==> config.mk <==
export PLATFORM = ihp-sg13g2
export DESIGN_NAME = pipelined_prefix_adder
export DESIGN_NICKNAME = d
export VERILOG_FILES = /design/src/rtl/pipelined_prefix_adder.sv
export SDC_FILE = /design/constraint.sdc
export NUM_CORES = 1
export LEC_CHECK = 0
export ABC_CLOCK_PERIOD_IN_PS = 1150
export BUFFER_PORTS_ARGS = -buffer_cell sg13g2_buf_4
export CELL_PAD_IN_SITES_DETAIL_PLACEMENT = 1
export CELL_PAD_IN_SITES_GLOBAL_PLACEMENT = 1
export CORE_MARGIN = 30
export CORE_UTILIZATION = 30
export CTS_BUF_LIST = sg13g2_buf_8 sg13g2_buf_16
export DETAILED_ROUTE_END_ITERATION = 7
export HOLD_SLACK_MARGIN = 0.12
export PLACE_DENSITY_LB_ADDON = 0.15
export SLEW_MARGIN = 30
export SYNTH_ARGS = -nofsm -noshare
export SYNTH_HDL_FRONTEND = slang
export SYNTH_SLANG_ARGS = --single-unit
==> constraint.sdc <==
create_clock -name clk -period 1.15 [get_ports clk]
set_input_delay 0.115 -clock clk [delete_from_list [all_inputs] [get_ports clk]]
set_output_delay 0.115 -clock clk [all_outputs]
set_load 0.05 [all_outputs]
==> src/rtl/pipelined_prefix_adder.sv <==
// Pipelined Kogge-Stone parallel-prefix adder/subtractor with valid/ready on both sides.
// Optional zero/ovf flag outputs are enabled by defining PREFIX_ADDER_FLAGS_EN.
module pipelined_prefix_adder #(
  parameter int WIDTH     = 16,
  parameter int PIPE_TREE = 1
) (
  input  logic             clk,
  input  logic             rst_n,
  input  logic             in_valid,
  output logic             in_ready,
  input  logic [WIDTH-1:0] a,
  input  logic [WIDTH-1:0] b,
  input  logic             cin,
  input  logic             sub,
  output logic             out_valid,
  input  logic             out_ready,
  output logic [WIDTH-1:0] sum,
  output logic             cout
`ifdef PREFIX_ADDER_FLAGS_EN
  ,
  output logic             zero,
  output logic             ovf
`endif
);

  localparam int LEVELS = $clog2(WIDTH);

  // Handshake: a beat enters on in_valid && in_ready and leaves on out_valid && out_ready.
  // The whole pipe advances together unless a held result is not being taken.
  logic adv;
  assign adv      = !(out_valid && !out_ready);
  assign in_ready = adv;

  logic [WIDTH-1:0] b_eff, p_new, g_new;
  logic             c0_new;

  always_comb begin
    b_eff  = sub ? ~b : b;
    c0_new = sub | cin;
    p_new  = a ^ b_eff;
    g_new  = a & b_eff;
    // Carry-in folded into bit 0 so the tree needs no separate carry path
    g_new[0] = g_new[0] | (p_new[0] & c0_new);
  end

  logic [WIDTH-1:0] s0_p, s0_g;
  logic             s0_c0, s0_v;

  always_ff @(posedge clk or negedge rst_n) begin
    if (!rst_n) begin
      s0_v  <= 1'b0;
      s0_p  <= '0;
      s0_g  <= '0;
      s0_c0 <= 1'b0;
    end else if (adv) begin
      s0_v <= in_valid;
      if (in_valid) begin
        s0_p  <= p_new;
        s0_g  <= g_new;
        s0_c0 <= c0_new;
      end
    end
  end

  for (genvar l = 0; l < LEVELS; l++) begin : g_lvl
    localparam int D = 1 << l;
    logic [WIDTH-1:0] p_in, g_in, pr_in, p_nxt, g_nxt, p_out, g_out, pr_out;
    logic             c0_in, v_in, c0_out, v_out;

    if (l == 0) begin : g_src
      // Raw propagate doubles as the level-0 group propagate
      assign p_in  = s0_p;
      assign g_in  = s0_g;
      assign pr_in = s0_p;
      assign c0_in = s0_c0;
      assign v_in  = s0_v;
    end else begin : g_src
      assign p_in  = g_lvl[l-1].p_out;
      assign g_in  = g_lvl[l-1].g_out;
      assign pr_in = g_lvl[l-1].pr_out;
      assign c0_in = g_lvl[l-1].c0_out;
      assign v_in  = g_lvl[l-1].v_out;
    end

    always_comb begin
      p_nxt = p_in;
      g_nxt = g_in;
      for (int i = D; i < WIDTH; i++) begin
        p_nxt[i] = p_in[i] & p_in[i-D];
        g_nxt[i] = g_in[i] | (p_in[i] & g_in[i-D]);
      end
    end

    if (PIPE_TREE != 0) begin : g_reg
      always_ff @(posedge clk or negedge rst_n) begin
        if (!rst_n) begin
          v_out  <= 1'b0;
          p_out  <= '0;
          g_out  <= '0;
          pr_out <= '0;
          c0_out <= 1'b0;
        end else if (adv) begin
          v_out  <= v_in;
          p_out  <= p_nxt;
          g_out  <= g_nxt;
          pr_out <= pr_in;
          c0_out <= c0_in;
        end
      end
    end else begin : g_comb
      assign v_out  = v_in;
      assign p_out  = p_nxt;
      assign g_out  = g_nxt;
      assign pr_out = pr_in;
      assign c0_out = c0_in;
    end
  end

  logic [WIDTH-1:0] t_g, t_pr, carry_vec, sum_nxt;
  logic             t_c0, t_v;
  logic             unused_t_p;

  assign t_g        = g_lvl[LEVELS-1].g_out;
  assign t_pr       = g_lvl[LEVELS-1].pr_out;
  assign t_c0       = g_lvl[LEVELS-1].c0_out;
  assign t_v        = g_lvl[LEVELS-1].v_out;
  assign unused_t_p = ^g_lvl[LEVELS-1].p_out;

  // carry into bit i is the group generate of bits i-1..0
  assign carry_vec = {t_g[WIDTH-2:0], t_c0};
  assign sum_nxt   = t_pr ^ carry_vec;

  // Result registers only change on a real beat so they stay 0 until the first result
  always_ff @(posedge clk or negedge rst_n) begin
    if (!rst_n) begin
      out_valid <= 1'b0;
      sum       <= '0;
      cout      <= 1'b0;
`ifdef PREFIX_ADDER_FLAGS_EN
      zero      <= 1'b0;
      ovf       <= 1'b0;
`endif
    end else if (adv) begin
      out_valid <= t_v;
      if (t_v) begin
        sum  <= sum_nxt;
        cout <= t_g[WIDTH-1];
`ifdef PREFIX_ADDER_FLAGS_EN
        zero <= (sum_nxt == '0);
        ovf  <= t_g[WIDTH-1] ^ carry_vec[WIDTH-1];
`endif
      end
    end
  end

endmodule

**Word level (Yosys, flattened, before mapping)**

Cells that the tools add are included.

- Bits in registers: 236
- Bits in latches: 0
- Memory bits (writable): 0
- ROM bits: 0
- Input bits: 38
- Memories kept: 0

- Add/sub/neg operators: 0
- Multipliers: 0
- Divide/modulo/power cells: 0
- Magnitude comparators: 0
- Equality and inequality tests: 0
- Shift-type cells: 0
- Mux-type cells: 1
- Bitwise logic cells: 147
- Reduce and logical (&&, ||, !) cells: 5

Operators by type and width:

| cell | number |
|---|---|
| AND 1 bit | 91 |
| bitwise OR 1 bit | 51 |
| bitwise XOR 16 bit | 2 |
| AND 16 bit | 1 |
| two-way mux 16 bit | 1 |
| inverter 16 bit | 1 |
| AND reduction 2 bit | 2 |
| logical NOT 1 bit | 2 |
| logical AND 1 bit | 1 |
| inverter 1 bit | 1 |

**Longest topological paths before layout**

Gate-level depths: netlist of the first run.

- Depth after elaboration: 5
- Gate-level depth with buffers: 7
- Gate-level depth less buffers: 4

**Worst setup path after synthesis of the first run**

OpenSTA, ideal clock, no wires.

- Path kind: register to register
- Start point: register out_valid
- End point: register s0_p[10] (netlist: g_lvl[0].p_in[10])
- Library setup time: 0.122 ns
- Arrival time: 0.935 ns
- Slack: 0.094 ns
- Stages on the path, launching flop included: 8
- Buffers on the path: 3
- Path through: dfrbpq_1 -> nor2b_2 -> buf_8 -> inv_8 -> nand2_2 -> buf_8 -> buf_16 -> mux2_1

- Cells in the longest elaborated chain, start to end: 3

RTL lines:

| element | line | source |
|---|---|---|
| start: declaration | 15 | `output logic out_valid,` |
| start signal: assignment | 144 | `out_valid <= t_v;` |
| logical AND 1 bit | 31 | `assign adv = !(out_valid && !out_ready);` |
| inverter 1 bit (no source line) | - |  |
| AND reduction 2 bit (no source line) | - |  |
| end signal: assignment | 58 | `s0_p <= p_new;` |
| end: declaration | 46 | `logic [WIDTH-1:0] s0_p, s0_g;` |

Every way passes these cells.
A chain may end at the register's enable or synchronous reset.

**Final worst setup path of the first run**

- Start point: register out_valid
- End point: register g_lvl[3].g_out[5]

- Cells in the longest elaborated chain, start to end: 1

RTL lines:

| element | line | source |
|---|---|---|
| logical AND 1 bit | 31 |  |
| end signal: assignment | 105 | `g_out <= g_nxt;` |
| end: declaration | 67 | `logic [WIDTH-1:0] p_in, g_in, pr_in, p_nxt, g_nxt, p_out, g_out, pr_out;` |

Every way passes these cells.

==> qor.txt, run 1 <==
status: finished clean
max-cap viol count: 0
DR vias: 5855
First DRT Iteration DRCs: 173
Clock Skew: 0.00856 ns
CP max FO: 8
Fillers: 3724
clock slew at reported path FFs: 0.03 ns
total core area: 0.0570 mm^2
Rows: 63
largest cells by area after synthesis: dfrbpq_1, mux2_1, o21ai_1, xnor2_1, buf_8
WP data arrival: 1.27 ns
simple-gate portion of the synthesized area: 5.39%
placed cells: 870
post-DR vias/cell: 6.22
Die Ht: 300 um
Starting Density: 30.3%
Multi-input gate area: 0.00522 mm^2
number of clock sinks: 222
GP Congestion: 0.497
worst skew pair latency: 0.30 ns
IO Port Bufs: 56
fmax: 917 MHz
TNS Setup: 0 ns
H-tree depth: 2
critical setup path kind: reg -> reg
most common cell in the netlist: dfrbpq_1
grt ovf: 0
Max Buffers Root-to-Sink: 3
reg2reg setup slack: 0.06 ns
Antenna diodes: 0
critical path's largest stage delay: 0.21 ns
CTS tree: built
#FFs+latches synth: 222
first-pass GRT wire length: 47.7 mm
CP max stage cell: mux2_1
power density cells: 1390 mW/mm^2
Ys Warns: 1
DR pass1 iterations: 4
Reg area: 0.0109 mm^2
Hold Path Class: in -> reg
final net count: 980
Worst-Margin Slew: 0.237 ns
WL per Instance: 32.6 um
gr usage total: 4.51%
Die Span X: 300 um
slew margin rel.: 90.6%
root buffer cell: buf_8
area leader, netlist: dfrbpq_1
Yosys cell types: 24
initial antenna violation count: 0
Final ANT Viol Nets: 0
largest net degree at the start of global routing: 9
Mapped Avg Cell Area: 23.2 um^2
Worst Path Required: 1.33 ns
XOR/XNOR Fraction of Synth Area: 4.03%
Max VDD drop: 0.0186 V
RSZ-0062 raised after global routing: no
Post-Layout Cell Count: 941
post-synthesis mux area share: 12.4%
post-DP HPWL: 24.2 mm
Final period util: 94.8%
CP Cell Sequence: nor2b_2 > buf_1 > buf_8 > buf_1 > mux2_1
Static Leak: 2380 nW
Die Footprint: 0.0900 mm^2
min Tclk post-route: 1.09 ns
Compound-Gate Fraction of Synth Area: 8.41%
Yosys top cell area share: 62.9%
sequential fraction of the synthesis area: 62.9%
Overall Power: 28.3 mW
Routed WL: 30.7 mm
Fin. Hold Viols: 0
max-fanout violation count: 0
Most Frequent Cell on Critical Path: buf_1
IO Pins: 57
Post-synth top flop: dfrbpq_1
Netlist Area Pre-Place: 0.0173 mm^2
Setup crit start kind: flop
top cells by count, synth: dfrbpq_1, mux2_1, o21ai_1
Mapped Cells: 744
final setup vio count: 0
largest family of logic cells by synthesized area: multiplexers
cts bufs inserted: 33
Residual DRC: 0
Net Count, Synth: 782
Max Slew Vio Count: 0
# Taps: 0
area grow syn2layout: 17.8%
Worst setup EP type: flop
Post-Route Utilization: 35.7%
layout cell share with drive strength beyond 1: 15.4%
vias in the first global route: 6745
-- metrics by stage --
step | setup WS [ns] | instance area [um^2] | hold slack, ns
floorplan | 0.0935 | 17300 | 0.212
global placement | 0.0472 | 18300 | 0.273
detailed placement | 0.0288 | 18300 | 0.276
CTS | 0.000543 | 20300 | 0.121
global route | 0.00250 | 20400 | 0.134
finish | 0.0594 | 20400 | 0.145
-- kinds of logic after synthesis --
logic type | count (synthesis)
compound gates | 154
xor+xnor | 48
buf+inv | 93
flops | 222
mux | 118
simple gates | 109
-- flip-flops by register name (all words and copies together) (netlist names) --
signal and count:
g_lvl.c0_out 4, g_lvl.g_in 16, g_lvl.p_in 16, g_lvl.pr_out 61, g_lvl.g_out 64, out_valid 1, sum 16, g_lvl.v_in 1
g_lvl.p_out 37, g_lvl.c0_in 1, cout 1, g_lvl.v_out 4
-- repair_timing --
action                                  in CTS  in global routing
resized for setup                            8                  9
pin swaps                                    0                  0
gates cloned                                 0                  0
setup buffers                                1                  2
hold buffers                                34                  0
endpoints found under the setup margin       1                 62
endpoints found under the hold margin       35                  0
-- area by class of cell --
type	count	share of cell area [%]
Clock buffer	33	6.82
Timing Repair Buffer	203	12.6
Multi-Input combinational cell	429	25.7
Clock inverter	1	0.0357
Inverter	53	1.49
Sequential cell	222	53.4
-- per-layer routing --
layer | track usage [%] | vias to the layer above | routed length, um
Metal5 | 0 | - | 0
Metal4 | 0 | 0 | 8
Metal3 | 7.91 | 4 | 14700
Metal2 | 10.4 | 2711 | 16000
Metal1 | - | 3140 | -
-- cells in the final DEF (no fill, tap or decap), types with 2 or more instances in the layout --
cell type / count
buf_8: 19
xor2_1: 16
inv_1: 51
xnor2_1: 32
dfrbpq_1: 222
buf_4: 63
buf_16: 29
buf_1: 63
nand3_1: 34
nand2_1: 51
mux2_1: 118
o21ai_1: 89
nor4_1: 16
a21o_1: 15
a21oi_1: 49
nor2b_1: 2
buf_2: 28
nand2_2: 2
dlygate4sd3_1: 34
inv_2: 2
-- path summary, 6_finish.rpt --
| check | end | cells past startpoint | startpoint |
|---|---|---|---|
| worst max-delay path | g_lvl[3].g_out[5] | 5 | out_valid |
| worst min-delay path | g_lvl[0].g_in[7] | 4 | b[7] |
| worst max register to register | g_lvl[3].g_out[5] | 5 | out_valid |
| worst min register to register | g_lvl[2].g_out[14] | 2 | g_lvl[2].g_out[14] |
| max in group asynchronous | g_lvl[3].pr_out[5] | 5 | rst_n |
| min in group asynchronous | g_lvl[0].g_in[4] | 2 | rst_n |
-- power breakdown --
part	internal (mW)	total (mW)	switching (mW)
clock	3.84	5.99	2.14
combinational	3.04	5.47	2.44
sequential	15.1	16.8	1.72
total	22.0	28.3	6.30
-- worst max-delay path, delay by kind of cell, from the launching register on --
| kind | cells | cell delay, ns |
|---|---|---|
| muxes | 1 | 0.21 |
| and+or+nand+nor | 1 | 0.17 |
| DFF | 1 | 0.18 |
| buffers and inverters | 3 | 0.42 |
No activity file was read; power rests on OpenSTA's default activity.
==> run 2, diff against run 1 <==
==> constraint.sdc (replaced) <==
create_clock -name clk -period 1.15 [get_ports clk]
set_input_delay 0.115 -clock clk [delete_from_list [all_inputs] [get_ports clk]]
set_output_delay 0.115 -clock clk [all_outputs]
set_load 0.005 [all_outputs]
==> qor.txt, run 2 (synthesis results as in run 1) <==
post-DR vias/cell: 6.24 (+0.29%)
hold_ws: 0.145 ns (+0.000177 ns)
hold path depth: 4 (unchanged)
HP Start: b[7]
Fillers: 3726 (+0.054%)
Antenna diodes: 0 (unchanged)
first-pass GRT wire length: 47.7 mm (unchanged)
Post-Layout Cell Count: 940 (-0.11%)
Routed WL: 30.7 mm (about the same)
cells on worst reg2reg path: 5 (unchanged)
cts bufs inserted: 33 (unchanged)
worst skew pair latency: 0.30 ns (about the same)
First DRT Iteration DRCs: 178 (+2.9%)
root buffer cell: buf_8
WL per Instance: 32.6 um (+0.12%)
RSZ-0062 raised after global routing: no
grt ovf: 0 (unchanged)
Worst setup EP type: flop
Final ANT Viol Nets: 0 (unchanged)
post-DP HPWL: 24.2 mm (unchanged)
Max Slew Vio Count: 0 (unchanged)
min Tclk post-route: 1.09 ns (-0.00326 ns)
GP Congestion: 0.497 (unchanged)
Worst-Margin Slew: 0.237 ns (unchanged)
WP data arrival: 1.27 ns (about the same)
RR Startpoint: out_valid
Critical R2R Capture: g_lvl[3].g_out[5]
Residual DRC: 0 (unchanged)
critical setup path kind: reg -> reg
CTS tree: built
Final period util: 94.5% (-0.28 points)
# Taps: 0 (unchanged)
fmax: 920 MHz (+0.30%)
Overall Power: 27.7 mW (-2.0%)
area grow syn2layout: 17.6%
TNS Setup: 0 ns (unchanged)
IO Pins: 57 (unchanged)
max-cap viol count: 0 (unchanged)
most frequent cells in the layout: dfrbpq_1, mux2_1, o21ai_1, buf_4, buf_1
H-tree depth: 2 (unchanged)
power density cells: 1360 mW/mm^2 (-1.8%)
reg2reg setup slack: 0.06 ns (about the same)
Max Buffers Root-to-Sink: 3 (unchanged)
DR vias: 5866 (+0.19%)
Die Span X: 300 um (unchanged)
final setup vio count: 0 (unchanged)
Die Ht: 300 um (unchanged)
Hold Path Class: in -> reg
Rows: 63 (unchanged)
status: finished clean
Static Leak: 2380 nW (about the same)
clock slew at reported path FFs: 0.03 ns (about the same)
largest net degree at the start of global routing: 9 (unchanged)
initial antenna violation count: 0 (unchanged)
Starting Density: 30.3% (unchanged)
Setup crit start kind: flop
slew margin rel.: 90.6% (unchanged)
number of clock sinks: 222 (unchanged)
Worst Path Required: 1.33 ns (about the same)
gr usage total: 4.51% (unchanged)
final net count: 979 (-0.10%)
Largest Register: g_lvl.g_out
vias in the first global route: 6745 (unchanged)
most common cell after layout, fill and taps aside: dfrbpq_1
Fin. Hold Viols: 0 (unchanged)
sink of the worst hold path: g_lvl[0].g_in[7]
Top Registers: g_lvl.g_out (64), g_lvl.pr_out (61), g_lvl.p_out (37)
Die Footprint: 0.0900 mm^2 (unchanged)
total core area: 0.0570 mm^2 (unchanged)
DR pass1 iterations: 4 (unchanged)
IO Port Bufs: 56 (unchanged)
max-fanout violation count: 0 (unchanged)
placed cells: 870 (unchanged)
layout cell share with drive strength beyond 1: 15.4% (+0.016 points)
Clock Skew: 0.00859 ns (+0.0000261 ns)
CP max FO: 8 (unchanged)
Max VDD drop: 0.0186 V (about the same)
Largest register FFs: 64 (unchanged)
-- run 2: cell count changes in the layout (fill, tap and decap cells not counted), sizes merged --
| cell | delta |
|---|---|
| buf | -1 |
-- run 2: worst max-delay path, stage by stage (launching register included) --
cell and delay (ns):
dfrbpq_1 0.18, nor2b_2 0.17, buf_1 0.12, buf_8 0.10, buf_1 0.19, mux2_1 0.21
-- run 2: what timing repair did --
item,in CTS,in global routing
hold endpoints to repair,35,0
resized for setup,7,8
setup buffers,1,1
setup endpoints to repair,1,62
hold buffers,34,0
-- run 2: area by class of cell --
class | instances | area (um^2) | area share (%)
inverter | 53 | 303 | 1.49
clock inverter | 1 | 7.26 | 0.0357
timing repair buffer | 202 | 2530 | 12.5
multi-input combinational | 429 | 5220 | 25.7
sequential | 222 | 10900 | 53.5
clock buffer | 33 | 1390 | 6.83
-- run 2: worst max path at each step --
| stage | startpoint | endpoint | cells after the start |
|---|---|---|---|
| finish | out_valid | g_lvl[3].g_out[5] | 5 |
| global route | out_valid | in_ready | 5 |
| CTS | out_valid | g_lvl[0].pr_out[4] | 6 |
| detailed placement | out_valid | g_lvl[3].g_out[4] | 5 |
| global placement | out_valid | g_lvl[3].g_out[4] | 5 |
| floorplan | out_valid | g_lvl[0].p_in[10] | 7 |
-- run 2: where the power goes --
group	internal, mW	total, mW	switching (mW)
combinational	3.00	4.92	1.92
sequential	15.1	16.8	1.72
clock	3.84	5.99	2.15
total	21.9	27.7	5.78
-- run 2: routing by layer --
metal	wire, um	up-vias	part of all wire, %	GRT usage (%)
Metal4	7	0	0.023	0
Metal5	0	-	0	0
Metal2	16000	2723	52	10.4
Metal1	-	3139	-	-
Metal3	14700	4	48	7.91
-- run 2: stage by stage --
stage / setup WS [ns] / utilization (%) / cell area, um^2
final: 0.0627 / 35.6 / 20300
after global routing: 0.00681 / 35.6 / 20300
after CTS: 0.000543 / 35.6 / 20300
after detailed placement: 0.0288 / 32.1 / 18300
after global placement: 0.0472 / 32.1 / 18300
after floorplan: 0.285 / - / 17300
==> run 3, diff against run 2 <==
--- a/config.mk
+++ b/config.mk
@@ -10,8 +10,8 @@
 export CELL_PAD_IN_SITES_DETAIL_PLACEMENT = 1
 export CELL_PAD_IN_SITES_GLOBAL_PLACEMENT = 1
 export CORE_MARGIN = 30
-export CORE_UTILIZATION = 30
-export CTS_BUF_LIST = sg13g2_buf_8 sg13g2_buf_16
+export CORE_UTILIZATION = 52
+export CTS_BUF_LIST = sg13g2_buf_8
 export DETAILED_ROUTE_END_ITERATION = 7
 export HOLD_SLACK_MARGIN = 0.12
 export PLACE_DENSITY_LB_ADDON = 0.15
==> qor.txt, run 3 (synthesis results as in run 1) <==
status: finished clean
Rows: 48 (-24%)
max-fanout violation count: 0 (unchanged)
Starting Density: 52.4% (+22 points)
area grow syn2layout: 11.8%
Worst Path Required: 1.29 ns (-0.04 ns)
critical setup path kind: reg -> reg
CP max FO: 8 (unchanged)
grt ovf: 0 (unchanged)
WP data arrival: 1.24 ns (-0.03 ns)
Die Span X: 242 um (-19%)
largest net degree at the start of global routing: 9 (unchanged)
RSZ-0062 raised after global routing: no
Final period util: 95.2% (+0.67 points)
min Tclk post-route: 1.10 ns (+0.00775 ns)
Largest register FFs: 64 (unchanged)
TNS Setup: 0 ns (unchanged)
final net count: 963 (-1.6%)
most frequent cells in the layout: dfrbpq_1, mux2_1, o21ai_1, buf_1, buf_4
number of clock sinks: 222 (unchanged)
slew margin rel.: 91.1% (+0.56 points)
Max Buffers Root-to-Sink: 3 (unchanged)
critical path's largest stage delay: 0.20 ns (about the same)
Hold Path Class: in -> reg
most common cell after layout, fill and taps aside: dfrbpq_1
H-tree depth: 2 (unchanged)
Worst-Margin Slew: 0.223 ns (-0.0141 ns)
root buffer cell: buf_8
cts bufs inserted: 33 (unchanged)
Post-Route Utilization: 58.5% (+23 points)
Static Leak: 917 nW (-62%)
Metal3 wire len: 12.6 mm (-14%)
Most Frequent Cell on Critical Path: buf_2
vias in the first global route: 6500 (-3.6%)
max-cap viol count: 0 (unchanged)
Routed WL: 28.7 mm (-6.4%)
IO Pins: 57 (unchanged)
GP Congestion: 0.504 (+1.3%)
CP max stage cell: nor2b_2
final setup vio count: 0 (unchanged)
Top Registers: g_lvl.g_out (64), g_lvl.pr_out (61), g_lvl.p_out (37)
WL per Instance: 31.1 um (-4.8%)
Setup crit start kind: flop
Largest Register: g_lvl.g_out
Final ANT Viol Nets: 0 (unchanged)
DR pass1 iterations: 4 (unchanged)
fmax: 913 MHz (-0.71%)
total core area: 0.0330 mm^2 (-42%)
layout cell share with drive strength beyond 1: 14.2% (-1.2 points)
Antenna diodes: 0 (unchanged)
first-pass GRT wire length: 45.4 mm (-4.8%)
CP Cell Sequence: nor2b_2 > buf_8 > buf_2 > buf_2 > mux2_1
post-DR vias/cell: 6.43 (+3.1%)
clock slew at reported path FFs: 0.03 ns (about the same)
power density cells: 1320 mW/mm^2 (-3.4%)
gr usage total: 6.50% (+2.0 points)
post-DP HPWL: 22.7 mm (-6.2%)
Metal2 WL: 16.0 mm (+0.12%)
Post-CTS Setup Bufs: 0 (-1)
setup slack after layout: 0.0549 ns (-0.00775 ns)
Max VDD drop: 0.0158 V (-15%)
Residual DRC: 0 (unchanged)
Metal4 wire length: 144 um (+2000%)
Place WS: 0.00517 ns (-0.0236 ns)
Overall Power: 25.4 mW (-8.2%)
worst skew pair latency: 0.26 ns (-0.04 ns)
Max Slew Vio Count: 0 (unchanged)
Fin. Hold Viols: 0 (unchanged)
Clock Skew: 0.00526 ns (-0.00333 ns)
First DRT Iteration DRCs: 273 (+53%)
Die Footprint: 0.0587 mm^2 (-35%)
IO Port Bufs: 56 (unchanged)
Die Ht: 242 um (-19%)
initial antenna violation count: 0 (unchanged)
Worst setup EP type: flop
# Taps: 0 (unchanged)
DR vias: 5943 (+1.3%)
CTS tree: built
run 3: stage by stage:
| step | instances | instance area [um^2] | hold WS, ns |
|---|---|---|---|
| floorplan | 744 | 17300 | 0.212 |
| global placement | 871 | 18200 | 0.273 |
| detailed placement | 872 | 18200 | 0.278 |
| CTS | 924 | 19300 | 0.129 |
| global route | 924 | 19300 | 0.142 |
| finish | 924 | 19300 | 0.147 |
run 3: layout make-up:
class,instances,area (um^2)
Fill cell,1897,13700
Clock buffer,33,778
Clock inverter,1,7.26
Sequential cell,222,10900
Inverter,53,303
Multi-Input combinational cell,429,5220
Timing Repair Buffer,186,2130
run 3: power by group:
part           total (mW)  internal [mW]  switching [mW]
Clock                3.89           2.12            1.77
Sequential           16.8           15.1            1.72
Combinational        4.76           2.85            1.91
run 3: final timing paths:
| path | start | endpoint | slack (ns) | cells past startpoint |
|---|---|---|---|---|
| hold reg to reg | g_lvl[2].g_out[10] | g_lvl[2].g_out[10] | 0.29 | 2 |
| setup reg to reg | out_valid | g_lvl[0].pr_out[9] | 0.05 | 5 |
| min in group asynchronous | rst_n | g_lvl[0].g_in[0] | 0.19 | 2 |
| hold / removal | in_valid | g_lvl[0].g_in[15] | 0.15 | 4 |
| max in group asynchronous | rst_n | g_lvl[3].g_out[0] | 0.57 | 4 |
| setup / recovery | out_valid | g_lvl[0].pr_out[9] | 0.05 | 5 |
run 3: routing by layer:
metal | vias up | GRT usage, % | part of all wire, %
Metal1 | 3106 | - | -
Metal2 | 2808 | 16.5 | 56
Metal3 | 29 | 10.2 | 44
Metal4 | 0 | 0 | 0.50
Metal5 | - | 0 | 0
run 3: critical path, delay by kind of cell, from the launching register on:
family,cells,cell delay (ns)
buffers and inverters,3,0.41
AND/OR/NAND/NOR,1,0.20
flip-flops,1,0.19
multiplexers,1,0.18
run 3: what timing repair did:
action | CTS | global route
gates resized for setup | 1 | 6
hold buffers | 18 | 0
endpoints found under the setup margin | 2 | 36
hold endpoints to repair | 28 | 0
